===== config.mk =====
export PLATFORM = asap7
export DESIGN_NAME = instr_mem_ctrl
export DESIGN_NICKNAME = d
export VERILOG_FILES = /design/src/rtl/instr_mem_ctrl.sv
export SDC_FILE = /design/constraint.sdc
export NUM_CORES = 1
export LEC_CHECK = 0
export ABC_AREA = 1
export BUFFER_PORTS_ARGS = -buffer_cell BUFx2_ASAP7_75t_R
export CAP_MARGIN = 15
export CORE_MARGIN = 2
export CORE_UTILIZATION = 38
export CORNER = BC
export DETAILED_ROUTE_END_ITERATION = 6
export GPL_ROUTABILITY_DRIVEN = 0
export PLACE_DENSITY_LB_ADDON = 0.1
export RECOVER_POWER = 100
export SYNTH_ARGS = -nofsm -noshare
export SYNTH_HDL_FRONTEND = slang
export SYNTH_SLANG_ARGS = --single-unit

===== constraint.sdc =====
# times in ps, capacitances in fF
create_clock -name clk -period 461 [get_ports clk]
set_clock_uncertainty 10 [all_clocks]
set_input_delay 23.05 -clock clk [delete_from_list [all_inputs] [get_ports clk]]
set_output_delay 23.05 -clock clk [all_outputs]
set_load 0.5 [all_outputs]

===== src/rtl/instr_mem_ctrl.sv =====
// instr_mem_ctrl: boot-loads an instruction memory, then round-robins its single port between fetch and loader
//   clk, rst        clock, asynchronous active-low reset
//   f_valid/f_addr  fetch request (byte address), f_ready accept
//   r_valid/r_data  fetch response one cycle after accept, r_err flags misaligned/out-of-range fetches
//   l_valid/l_addr  loader word write with l_data, l_ready accept, l_done ends the boot image
//   core_rst_n      CPU hold, released from the first RUN cycle
//   load_count      accepted loader writes since reset, saturating at 2^ADDR_W
//   mem_*           single-port memory: en/we/addr/wdata out, rdata valid one cycle after a read
module instr_mem_ctrl #(
   parameter int ADDR_W = 10,
   parameter int DATA_W = 32
) (
   input  logic              clk,
   input  logic              rst,
   input  logic              f_valid,
   input  logic [31:0]       f_addr,
   output logic              f_ready,
   output logic              r_valid,
   output logic [DATA_W-1:0] r_data,
   output logic              r_err,
   input  logic              l_valid,
   input  logic [ADDR_W-1:0] l_addr,
   input  logic [DATA_W-1:0] l_data,
   output logic              l_ready,
   input  logic              l_done,
   output logic              core_rst_n,
   output logic [ADDR_W:0]   load_count,
   output logic              mem_en,
   output logic              mem_we,
   output logic [ADDR_W-1:0] mem_addr,
   output logic [DATA_W-1:0] mem_wdata,
   input  logic [DATA_W-1:0] mem_rdata
);
   typedef enum logic {BOOT, RUN} state_t;
   localparam logic [ADDR_W:0] CNT_MAX = {1'b1, {ADDR_W{1'b0}}};
   state_t state;
   logic last_fetch;
   logic f_bad, f_acc, l_acc;
   // misaligned, or a byte address beyond the memory's depth
   assign f_bad = (|f_addr[1:0]) || ((f_addr >> (ADDR_W + 2)) != 32'd0);
   // each ready looks only at the other side's valid, never at its ready
   assign f_ready = rst && state == RUN && (!l_valid || !last_fetch);
   assign l_ready = rst && (state == BOOT || !f_valid || last_fetch);
   assign f_acc = f_valid && f_ready;
   assign l_acc = l_valid && l_ready;
   assign mem_en = l_acc || (f_acc && !f_bad);
   assign mem_we = l_acc;
   assign mem_addr = l_acc ? l_addr : f_addr[ADDR_W+1:2];
   assign mem_wdata = l_data;
   assign r_data = (r_valid && !r_err) ? mem_rdata : '0;
   always_ff @(posedge clk or negedge rst) begin
      if (!rst) begin
         state <= BOOT;
         core_rst_n <= 1'b0;
         last_fetch <= 1'b0;
         r_valid <= 1'b0;
         r_err <= 1'b0;
         load_count <= '0;
      end else begin
         if (state == BOOT && l_done) begin
            state <= RUN;
            core_rst_n <= 1'b1;
         end
         if (state == RUN && (f_acc || l_acc)) last_fetch <= f_acc;
         r_valid <= f_acc;
         r_err <= f_acc && f_bad;
         if (l_acc && load_count != CNT_MAX) load_count <= load_count + (ADDR_W+1)'(1);
      end
   end
endmodule


# ---- Word-level counts from Yosys, hierarchy flattened
# Cells that the tools add are included.
dict set report totals {
  out_inout_bits 92
  elab_cells 34
  inputBits 111
  ff_bits 15
}
dict set report op_classes {
  addsub 1
  reduce_logical 24
  n_eq_ne 1
  muxes 2
  n_bitwise 1
}
# op count
set ops {}
lappend ops {{$mux W32} 1}
lappend ops {{$reduce_bool A32 Y1} 1}
lappend ops {{$add A11 B1 Y11 const B} 1}
lappend ops {{$logic_and A1 B1 Y1} 11}
lappend ops {{$ne A11 B11 Y1 const B} 1}
lappend ops {{$mux W10} 1}
lappend ops {{$logic_or A1 B1 Y1} 6}
lappend ops {{$logic_not A1 Y1} 5}
lappend ops {{$reduce_or A2 Y1} 1}
lappend ops {{$not A1 Y1} 1}

# ---- Logic depth before layout (Yosys ltp)
# Gate-level depths: netlist of the first run.
dict set report depth {
  depth_word 7
  depth_mapped 8
  ltp_nobuf 8
}

# ---- Least setup slack after synthesis of the first run
# OpenSTA, ideal clock, no wires.
dict set report synth_timing {
  path_type {flip-flop to flip-flop}
  start {register load_count[0]}
  end {register load_count[10]}
  stages_incl_launch_ff 7
  arrival_time_ps 165.8
  setup_time_ps 14.7
  required_time_ps 436.3
  period_less_slack_ps 190.5
  slack_ps 270.5
  cell_sequence {DFFASRHQNx1 > NOR2x1 > NAND3x1 > NOR2x1 > NAND2x1 > NOR3x1 > XOR2x2}
}
dict set report synth_via {
  elab_chain_cells 2
  elab_cells_between_ends 3
  cone_classes {add/sub: 1; eq/ne: 1; reduce/logical: 1}
}
# item line
set synth_rtl {}
lappend synth_rtl {{from (decl)} 27} ;# output logic [ADDR_W:0] load_count,
lappend synth_rtl {{from (signal assigned)} 67} ;# if (l_acc && load_count != CNT_MAX) load_count <= load_count + (ADDR_W+1)'(1);
lappend synth_rtl {{branches (longest 2 deep; another with $add A11 B1 Y11)} -}
# Parallel ways; which one is timed is not known.
# A chain may end at the register's enable or synchronous reset.

# ---- Worst setup path after layout of the first run
dict set report layout_timing {
  start {register last_fetch}
  end {output mem_addr[5]}
}
dict set report layout_via {
  elab_chain_cells 4
}
# item line
set layout_rtl {}
lappend layout_rtl {{from (decl)} 37} ;# logic last_fetch;
lappend layout_rtl {{from (signal assigned)} 55} ;# last_fetch <= 1'b0;
lappend layout_rtl {{from (signal assigned)} 64} ;# if (state == RUN && (f_acc || l_acc)) last_fetch <= f_acc;
lappend layout_rtl {{$logic_or A1 B1 Y1} 43} ;# assign l_ready = rst && (state == BOOT || !f_valid || last_fetch);
lappend layout_rtl {{$logic_and A1 B1 Y1} 43}
lappend layout_rtl {{$logic_and A1 B1 Y1} 45} ;# assign l_acc = l_valid && l_ready;
lappend layout_rtl {{$mux W10} 48} ;# assign mem_addr = l_acc ? l_addr : f_addr[ADDR_W+1:2];
lappend layout_rtl {{to (decl)} 30} ;# output logic [ADDR_W-1:0] mem_addr,
# No other way between the ends.

==> summary.md, run 1 <==
| Metric | Value |
|---|---|
| HPWL after detailed placement | 646 um |
| DR vias | 1991 |
| Area occupied by registers | 5.69 um^2 |
| Total negative slack | 0 ps |
| Initial core utilization | 0.404 |
| Worst Hold Class | input port to flop |
| Area of the core region | ~50 um^2 |
| Cell Chain, Critical Path | NAND2x1, OAI21x1, NOR2x1, INVx1, AO21x1, BUFx2 |
| Setup repair bufs after CTS | 0 |
| Overall power of the completed layout | 219 uW |
| Endpoints failing hold | 0 |
| Final critical-path share of the clock period | 0.545 |
| Cell count of the worst hold path | 3 |
| Biggest fanout along the worst timing path | 14 |
| Highest attainable clock frequency | between 3000 and 4000 MHz |
| Number of distinct standard cells referenced by the synthesized netlist | 24 |
| Gate Count Post-Synth | 186 |
| Status | finished, final reports clean |
| TritonRoute pass-1 iters | 2 |
| Core Rows | 26 |
| VDD IR max | 1.98 mV |
| Worst reg2reg path depth | 7 |
| Origin of the critical flop-to-flop path | last_fetch |
| 1st-iter DRT viols | just under 80 |
| M4 wirelength from detailed routing | approximately 130 um |
| Largest net degree at the start of global routing | 34 |
| Gr ovfl total | 0 |
| Kind of capture point of the worst setup path | output port |
| Total area of multi-input combinational cells | 10.9 um^2 |
| Area added between synthesis and finish | 46.6% |
| CP max-delay cell | DFFASRHQNx1_ASAP7_75t_R |
| Req. time, crit path | 428 ps |
| Resized cells post-CTS | 0 |
| Number of global-route vias before repair | 2000 |
| Start point of the critical path | last_fetch |
| Min cycle time layout | 251 ps |
| ANT nets after route | 0 |
| Height of the die | around 11 um |
| Die outline area | 129 um^2 |
| Flops & latches, synth | 15 |
| Number of hold-repair buffers added at the cts stage | 4 |
| Normalized max-slew margin | 0.517 |
| Num ports | 203 |
| CTS tree | built |
| First-pass GRT wire length | between 1000 and 1500 um |
| Filler cell count | 326 |
| Wire length on M2 | 254 um |
| Worst Max-Slew Pin Slew | about 150 ps |
| Critical Setup Path Class | flop to output port |
| Data arrival time of the critical path | about 220 ps |
| Number of nets at the end of the flow | approximately 420 |
| Die Span X | 11.4 um |
| Clk pin slew, worst setup/hold paths | 19 ps |
| Non-filler instance count after layout | 357 |
| Clock tree sinks | 15 |
| Fraction of layout cells with a size suffix above 1 | 0.564 |
| Final antenna diode count | 0 |
| Synthesis Warnings | 1 |
| Final setup violation count | 0 |
| Insertion delay of the later-clocked pin in the worst-skew pair | between 30 and 40 ps |
| WL per Instance | 2.07 um |
| Input/output buffers | 138 |
| Root buffer cell | BUFx2_ASAP7_75t_R |
| WL M3 | 267 um |
| Mean area per synthesized cell | about 0.11 um^2 |
| DR DRC count | 0 |
| Largest stage delay, worst path | ~50 ps |
| Static Leak | about 0.017 uW |
| Kind of start point of the critical path | flop |
| End-of-flow core utilization | 0.592 |
| Maximum Capacitance Violations | 0 |
| DR vias/cell | about 5.6 |
| Synthesized cell area | 20.7 um^2 |
| DP Cell Count | between 300 and 400 |
| Hold Path Origin | l_done |
| Power density normalized to cell area | 7220 nW/um^2 |
| Number of buffers created by CTS | 3 |
| Final WL | 740 um |
| GR Util All Layers | 0.0659 |
| Final-report max-slew violation count | 0 |
| Max clock buf depth | 2 |
| H-tree depth | 1 |
| Fraction of the yosys area taken by sequential cells | 0.275 |
| RSZ-0062 raised after global routing | false |
-- cells in the final DEF, fill, tap and decap left out, drive strengths merged, types with 2 or more instances in the layout --
| master | synthesis | routed |
|---|---|---|
| BUF | 41 | 146 |
| NAND3 | 3 | 3 |
| NOR3 | 2 | 2 |
| NOR2 | 10 | 10 |
| AOI21 | 2 | 2 |
| DFFASRHQN | 15 | 15 |
| AO21 | 11 | 11 |
| NAND2 | 14 | 14 |
| OAI21 | 4 | 4 |
| AND2 | 15 | 15 |
| AND3 | 33 | 33 |
| OR4 | 5 | 5 |
| TIEHI | 1 | 15 |
| INV | 19 | 19 |
| XOR2 | 7 | 7 |
-- logic make-up after synthesis --
| kind of cell | count (synthesis) | synth area share |
|---|---|---|
| compound gates | 20 | 0.0980 |
| flops | 15 | 0.275 |
| other cells | 1 | 0.00212 |
| buf+inv | 60 | 0.191 |
| xor+xnor | 7 | 0.0557 |
| simple gates | 83 | 0.378 |
-- per-layer routing --
metal  global-route usage  share of wire
M2                  0.131           0.34
M3                  0.108           0.36
M4                 0.0412           0.17
M5                 0.0414           0.11
M6                 0.0114          0.014
M7                      0              0
-- Yosys cell counts, drive strengths merged --
cell | number | area share
AO21 | 11 | 0.047
NAND2 | 14 | 0.059
BUF | 41 | 0.14
AOI22 | 1 | 0.0071
TIEHI | 1 | 0.0021
AND2 | 15 | 0.066
NAND3 | 3 | 0.023
OAI21 | 4 | 0.023
INV | 19 | 0.047
XOR2 | 7 | 0.056
AND3 | 33 | 0.14
DFFASRHQN | 15 | 0.28
OR2 | 1 | 0.0042
OA21 | 1 | 0.0049
NOR3 | 2 | 0.016
NOR2 | 10 | 0.045
OR4 | 5 | 0.025
AOI21 | 2 | 0.011
OA211 | 1 | 0.0056
-- where the power goes --
part           internal, uW  total, uW  leakage, uW  switching, uW
clock network          11.6       26.8     0.000174           15.2
registers              62.3       81.1      0.00173           18.8
logic                  62.6        111       0.0153           48.4
total                   136        219       0.0172           82.5
-- registers in the layout, summed over array words and instances, names as in the netlist --
signal	flops
r_valid	1
last_fetch	1
state	1
r_err	1
load_count	11
-- path summary, 6_finish.rpt --
kind	slack, ps	end
worst max-delay path	210	mem_addr[5]
worst min-delay path	6	state
worst max register to register	231	load_count[6]
worst min register to register	32	load_count[2]
max in group asynchronous	416	load_count[1]
min in group asynchronous	12	load_count[9]
-- critical path, delay by kind of cell, from the launching register on --
kind            cells  cell delay (ps)
compound gates      2               34
buf+inv             2               54
flops               1               50
simple gates        2               46
-- stage by stage --
step,setup slack [ps],instance area [um^2],hold slack [ps]
floorplan,271,21.3,-3.85
global placement,247,29.9,19.8
detailed placement,243,29.9,19.9
CTS,227,30.5,4.73
global route,201,30.3,3.71
finish,210,30.3,5.77
-- layout make-up --
type,instances,area share
multi-input combinational,110,0.359
timing repair buffer,142,0.342
sequential,15,0.188
tap,52,0.0500
inverter,19,0.0308
tie,15,0.0216
clock buffer,4,0.00962
Power figures use the tool's default switching activity.
==> run 2: changes to the inputs <==
--- a/config.mk
+++ b/config.mk
@@ -5,11 +5,11 @@
 export SDC_FILE = /design/constraint.sdc
 export NUM_CORES = 1
 export LEC_CHECK = 0
-export ABC_AREA = 1
+export ABC_AREA = 0
 export BUFFER_PORTS_ARGS = -buffer_cell BUFx2_ASAP7_75t_R
 export CAP_MARGIN = 15
 export CORE_MARGIN = 2
-export CORE_UTILIZATION = 38
+export CORE_UTILIZATION = 30
 export CORNER = BC
 export DETAILED_ROUTE_END_ITERATION = 6
 export GPL_ROUTABILITY_DRIVEN = 0
==> constraint.sdc (replaced) <==
# times in ps, capacitances in fF
create_clock -name clk -period 224 [get_ports clk]
set_clock_uncertainty 10 [all_clocks]
set_input_delay 11.2 -clock clk [delete_from_list [all_inputs] [get_ports clk]]
set_output_delay 11.2 -clock clk [all_outputs]
set_load 0.5 [all_outputs]
==> summary.md, run 2 <==
| Metric | Value |
|---|---|
| Final critical-path share of the clock period | 0.904 |
| Num ports | between 200 and 250 |
| Area added between synthesis and finish | 55.9% |
| Area occupied by registers | 5.69 um^2 |
| Final setup violation count | 0 |
| Max reg flops | 11 |
| Largest net degree at the start of global routing | 34 |
| Top post-synthesis cells by area | DFFASRHQNx1_ASAP7_75t_R, BUFx2_ASAP7_75t_R, AND3x1_ASAP7_75t_R |
| H-tree depth | 1 |
| Area of the core region | 62.2 um^2 |
| Req. time, crit path | just over 200 ps |
| Mean area per synthesized cell | 0.111 um^2 |
| Xor-xnor portion of the synthesized cell area | 0.0684 |
| Setup WS post-layout | 21.5 ps |
| Root buffer cell | BUFx2_ASAP7_75t_R |
| Gate Count Post-Synth | between 150 and 200 |
| Die outline area | ~140 um^2 |
| WL per Instance | between 2 and 2.5 um |
| Adder and majority gate portion of the synthesized area | 0 |
| NetSw | 153 uW |
| CTS tree | built |
| Fraction of layout cells with a size suffix above 1 | 0.615 |
| Ys flop type | DFFASRHQNx1_ASAP7_75t_R |
| Height of the die | between 10 and 15 um |
| GR Util All Layers | 0.0580 |
| Min cycle time layout | 202 ps |
| Leading cell type by number of instances after synthesis | BUFx2_ASAP7_75t_R |
| Number of distinct standard cells referenced by the synthesized netlist | 24 |
| Main combinational cell family by area after synthesis | simple AND/OR/NAND/NOR gates |
| Clock network fraction of design power | 0.175 |
| 1st-iter DRT viols | 38 |
| Number of buffers created by CTS | 3 |
| Final-report max-slew violation count | 0 |
| Portion of synthesized cell area occupied by the leading cell type | 0.297 |
| Post-DP Area | 29.1 um^2 |
| Data arrival time of the critical path | ~180 ps |
| Pre-CTS WS | 30.4 ps |
| Post-route design area | 29.9 um^2 |
| Core Rows | 29 |
| Fraction of power spent switching nets | 0.326 |
| RSZ-0062 raised after global routing | false |
| Number of global-route vias before repair | 1935 |
| End-of-flow core utilization | 0.481 |
| Final antenna diode count | 0 |
| Leading cell type in the layout, fill and taps excluded | BUFx2_ASAP7_75t_R |
| Commonest non-fill, non-tap cells in the layout | BUFx2_ASAP7_75t_R, AND3x1_ASAP7_75t_R, INVx1_ASAP7_75t_R |
| Number of nets at the end of the flow | around 410 |
| Kind of start point of the critical path | flop |
| Flops & latches, synth | 15 |
| Power share of the combinational group | 0.482 |
| Simple logic cell fraction of the synthesized area | 0.338 |
| Final WL | 732 um |
| DR DRC count | 0 |
| Internal power | 316 uW |
| Top post-synthesis cells by count | BUFx2_ASAP7_75t_R, AND3x1_ASAP7_75t_R, INVx1_ASAP7_75t_R |
| Synthesized cell area | approximately 19 um^2 |
| Total area of multi-input combinational cells | 9.62 um^2 |
| HPWL after detailed placement | ~640 um |
| ANT nets after route | 0 |
| Clock tree sinks | 15 |
| Top reg by flops | load_count |
| Insertion delay of the later-clocked pin in the worst-skew pair | 33 ps |
| Worst Hold Class | input port to flop |
| Worst Max-Slew Pin Slew | 83.6 ps |
| Kind of capture point of the worst setup path | output port |
| Power density normalized to cell area | 15700 nW/um^2 |
| Synthesis Warnings | 1 |
| VDD IR max | ~3.2 mV |
| Normalized max-slew margin | 0.739 |
| Total negative slack | 0 ps |
| Maximum Capacitance Violations | 0 |
| Highest attainable clock frequency | 4940 MHz |
| DR vias | 2051 |
| Initial core utilization | 0.308 |
| Share of synthesized flip-flops with an asynchronous set or reset | 1.00 |
| Complex-gate fraction of the synthesized area | 0.0958 |
| Cell taking the most area after synthesis | DFFASRHQNx1_ASAP7_75t_R |
| DR vias/cell | 5.75 |
| TritonRoute pass-1 iters | 4 |
| Power share of the sequential group | 0.343 |
| Max clock buf depth | 2 |
| Clk pin slew, worst setup/hold paths | 19 ps |
| Critical Setup Path Class | flop to output port |
| Status | finished, final reports clean |
| Input/output buffers | 138 |
| First-pass GRT wire length | 1080 um |
| Endpoints failing hold | 0 |
| Fraction of the yosys area taken by sequential cells | 0.297 |
| Die Span X | 12.0 um |
| Static Leak | 0.0170 uW |
| Filler cell count | between 300 and 400 |
| Gr ovfl total | 0 |
| Biggest fanout along the worst timing path | 12 |
-- run 2: cell types whose count changed after synthesis, sizes merged, moves of 4 or more --
cell,previous run,this run
NOR2,10,1
XOR2,7,0
OR3,0,4
NAND2,14,3
OR5,0,4
XNOR2,0,8
-- run 2: what timing repair did --
| action | 4_1_cts | 5_1_grt |
|---|---|---|
| endpoints found under the setup margin | 0 | 2 |
| setup buffers | 0 | 0 |
| resized for setup | 0 | 1 |
| hold buffers | 6 | 0 |
| endpoints found under the hold margin | 18 | 0 |
-- run 2: layer usage --
layer  track usage  vias to the layer above  wire length, um
M2          0.0978                      951              229
M7               0                        -                0
M6         0.00676                        0                7
M5          0.0435                       20               97
M1               -                      780                -
M3          0.0934                      198              254
M4          0.0532                      102              143
-- run 2: path summary, 6_finish.rpt --
path | startpoint | end | slack, ps | depth (start not counted)
min in group asynchronous | rst | load_count[3] | 6 | 4
setup / recovery | last_fetch | mem_addr[5] | 22 | 6
max in group asynchronous | rst | last_fetch | 179 | 4
hold / removal | f_valid | r_valid | 4 | 4
hold reg to reg | load_count[10] | load_count[10] | 33 | 2
setup reg to reg | load_count[1] | load_count[10] | 27 | 4
-- run 2: cell families (layout without fill, tap and decap cells) --
logic type | count (synthesis) | in the layout
xor gates and xnor gates | 8 | 8
and+or+nand+nor | 70 | 70
DFF | 15 | 15
AOI/OAI and AO/OA | 19 | 19
buffers and inverters | 59 | 172
other | 1 | 15
-- run 2: metrics by stage --
step	cells	total power, uW	hold slack [ps]
CTS	357	478	2.97
finish	357	469	3.79
detailed placement	347	394	12.4
global placement	347	394	12.4
floorplan	186	297	-15.7
global route	357	490	3.63
-- run 2: area by class of cell --
class,instances,area share
Timing Repair Buffer,151,0.369
Tap cell,58,0.0566
Inverter,17,0.0254
Multi-Input combinational cell,97,0.322
Tie cell,15,0.0220
Sequential cell,15,0.190
Clock buffer,4,0.0151
-- run 2: power groups by stage --
stage	Clock (uW)	Combinational (uW)	Sequential (uW)
after floorplan	0	129	168
after global placement	0	230	164
after detailed placement	0	229	164
after CTS	83.9	233	161
after global routing	86.9	239	164
final	81.9	226	161
-- run 2: critical path, cell delays in order, from the launching register on --
cell                     delay [ps]
DFFASRHQNx1_ASAP7_75t_R          48
NAND2x1_ASAP7_75t_R              12
OAI21x1_ASAP7_75t_R              19
INVx2_ASAP7_75t_R                20
AND2x2_ASAP7_75t_R               20
AO21x1_ASAP7_75t_R               15
BUFx2_ASAP7_75t_R                13
==> run 3: changes to the inputs <==
--- a/config.mk
+++ b/config.mk
@@ -9,7 +9,7 @@
 export BUFFER_PORTS_ARGS = -buffer_cell BUFx2_ASAP7_75t_R
 export CAP_MARGIN = 15
 export CORE_MARGIN = 2
-export CORE_UTILIZATION = 30
+export CORE_UTILIZATION = 34
 export CORNER = BC
 export DETAILED_ROUTE_END_ITERATION = 6
 export GPL_ROUTABILITY_DRIVEN = 0
==> constraint.sdc (replaced) <==
# times in ps, capacitances in fF
create_clock -name clk -period 196 [get_ports clk]
set_clock_uncertainty 10 [all_clocks]
set_input_delay 9.8 -clock clk [delete_from_list [all_inputs] [get_ports clk]]
set_output_delay 9.8 -clock clk [all_outputs]
set_load 0.5 [all_outputs]
==> summary.md, run 3 (synthesis gave the netlist of run 2 again) <==
| Metric | Value |
|---|---|
| CP max-delay cell | DFFASRHQNx1_ASAP7_75t_R |
| CTS tree | built |
| Area of the core region | 54.3 um^2 |
| Post-DP Area | between 20 and 30 um^2 |
| Total negative slack | 0 ps |
| Power density normalized to cell area | 17200 nW/um^2 |
| DP Cell Count | between 300 and 400 |
| Max clock buf depth | 2 |
| Final critical-path share of the clock period | 0.994 |
| Worst Hold Class | input port to flop |
| 1st-iter DRT viols | 72 |
| Number of buffers created by CTS | 3 |
| Top reg by flops | load_count |
| GR Util All Layers | 0.0638 |
| DR vias | 2033 |
| DR DRC count | 0 |
| DR vias/cell | 5.68 |
| WL per Instance | 2.04 um |
| Maximum Capacitance Violations | 0 |
| Largest net degree at the start of global routing | 34 |
| Die outline area | 132 um^2 |
| Num ports | around 200 |
| Final-report max-slew violation count | 0 |
| Data arrival time of the critical path | 175 ps |
| Number of global-route vias before repair | 1943 |
| Final WL | 732 um |
| Die Span X | 11.5 um |
| Largest stage delay, worst path | 49 ps |
| Normalized max-slew margin | 0.743 |
| Insertion delay of the later-clocked pin in the worst-skew pair | 31 ps |
| Core Rows | 27 |
| Commonest non-fill, non-tap cells in the layout | BUFx2_ASAP7_75t_R, AND3x1_ASAP7_75t_R, INVx1_ASAP7_75t_R |
| Static Leak | 0.0173 uW |
| HPWL after detailed placement | 647 um |
| VDD IR max | 3.41 mV |
| Max reg flops | 11 |
| Initial core utilization | 0.353 |
| Highest attainable clock frequency | 5130 MHz |
| TritonRoute pass-1 iters | 3 |
| Final setup violation count | 0 |
| Critical Setup Path Class | flop to output port |
| H-tree depth | 1 |
| Status | finished, final reports clean |
| First-pass GRT wire length | 1080 um |
| Req. time, crit path | ~180 ps |
| Final antenna diode count | 0 |
| Non-filler instance count after layout | 358 |
| Input/output buffers | 138 |
| Number of nets at the end of the flow | 416 |
| Worst Max-Slew Pin Slew | between 80 and 90 ps |
| Biggest fanout along the worst timing path | 12 |
| Area added between synthesis and finish | 56.7% |
| Root buffer cell | BUFx2_ASAP7_75t_R |
| Post-route design area | 30.0 um^2 |
| RSZ-0062 raised after global routing | true |
| Fraction of layout cells with a size suffix above 1 | 0.622 |
| Min cycle time layout | 195 ps |
| Filler cell count | 339 |
| Cell Chain, Critical Path | NAND2x1, OAI21x1, INVx3, AND2x2, AO21x1, BUFx2 |
| Endpoints failing hold | 0 |
| Kind of capture point of the worst setup path | output port |
| Leading cell type in the layout, fill and taps excluded | BUFx2_ASAP7_75t_R |
| Kind of start point of the critical path | flop |
| Clock tree sinks | 15 |
| Height of the die | 11.5 um |
| Clk pin slew, worst setup/hold paths | 19 ps |
| Gr ovfl total | 0 |
| ANT nets after route | 0 |
run 3: final timing paths:
kind / startpoint / end / slack [ps] / cells past startpoint
max in group asynchronous: rst / load_count[9] / 156 / 4
setup / recovery: last_fetch / mem_addr[0] / 1 / 6
min in group asynchronous: rst / load_count[1] / 8 / 4
hold / removal: l_done / state / 3 / 4
hold reg to reg: load_count[10] / load_count[10] / 35 / 2
setup reg to reg: load_count[4] / load_count[10] / 12 / 4
run 3: worst max-delay path: cells and delay by family (launching register included):
| kind | cells | cell delay [ps] |
|---|---|---|
| AO/OA/AOI/OAI | 2 | 33 |
| buffers and inverters | 2 | 29 |
| flip-flops | 1 | 49 |
| AND/OR/NAND/NOR | 2 | 31 |
run 3: repair_timing:
action                     4_1_cts  5_1_grt
setup buffers                    0        1
hold buffers                     7        0
resized for setup                2        0
hold endpoints to repair        18        0
setup endpoints to repair       10       10
run 3: routing by layer:
metal	global-route usage	up-vias	routed length [um]
M6	0.0110	0	9
M2	0.112	927	230
M4	0.0617	100	145
M3	0.0889	196	224
M5	0.0561	20	121
M1	-	790	-
M7	0	-	0
run 3: final cells by class:
| class | instances | area (um^2) | area share |
|---|---|---|---|
| clock buffer | 4 | 0.292 | 0.00971 |
| tie | 15 | 0.656 | 0.0218 |
| tap | 54 | 1.57 | 0.0524 |
| timing repair buffer | 156 | 11.4 | 0.381 |
| sequential | 15 | 5.69 | 0.189 |
| inverter | 17 | 0.773 | 0.0257 |
| multi-input combinational | 97 | 9.62 | 0.320 |
run 3: where the power goes:
part	switching, uW	internal [uW]	total (uW)
Combinational	110	165	275
Sequential	28.5	151	179
Clock	35.1	27.2	62.3
run 3: stage by stage:
step           worst slack [ps]  utilization  power (uW)  hold WS, ps
5_1_grt                   -7.32        0.553         539         1.88
4_1_cts                   0.829        0.553         528         2.20
6_report                   1.20        0.553         516         3.11
3_5_place_dp               15.3        0.538         463         9.61
2_1_floorplan              3.89            -         339        -17.1
3_3_place_gp               16.8        0.538         463         9.61
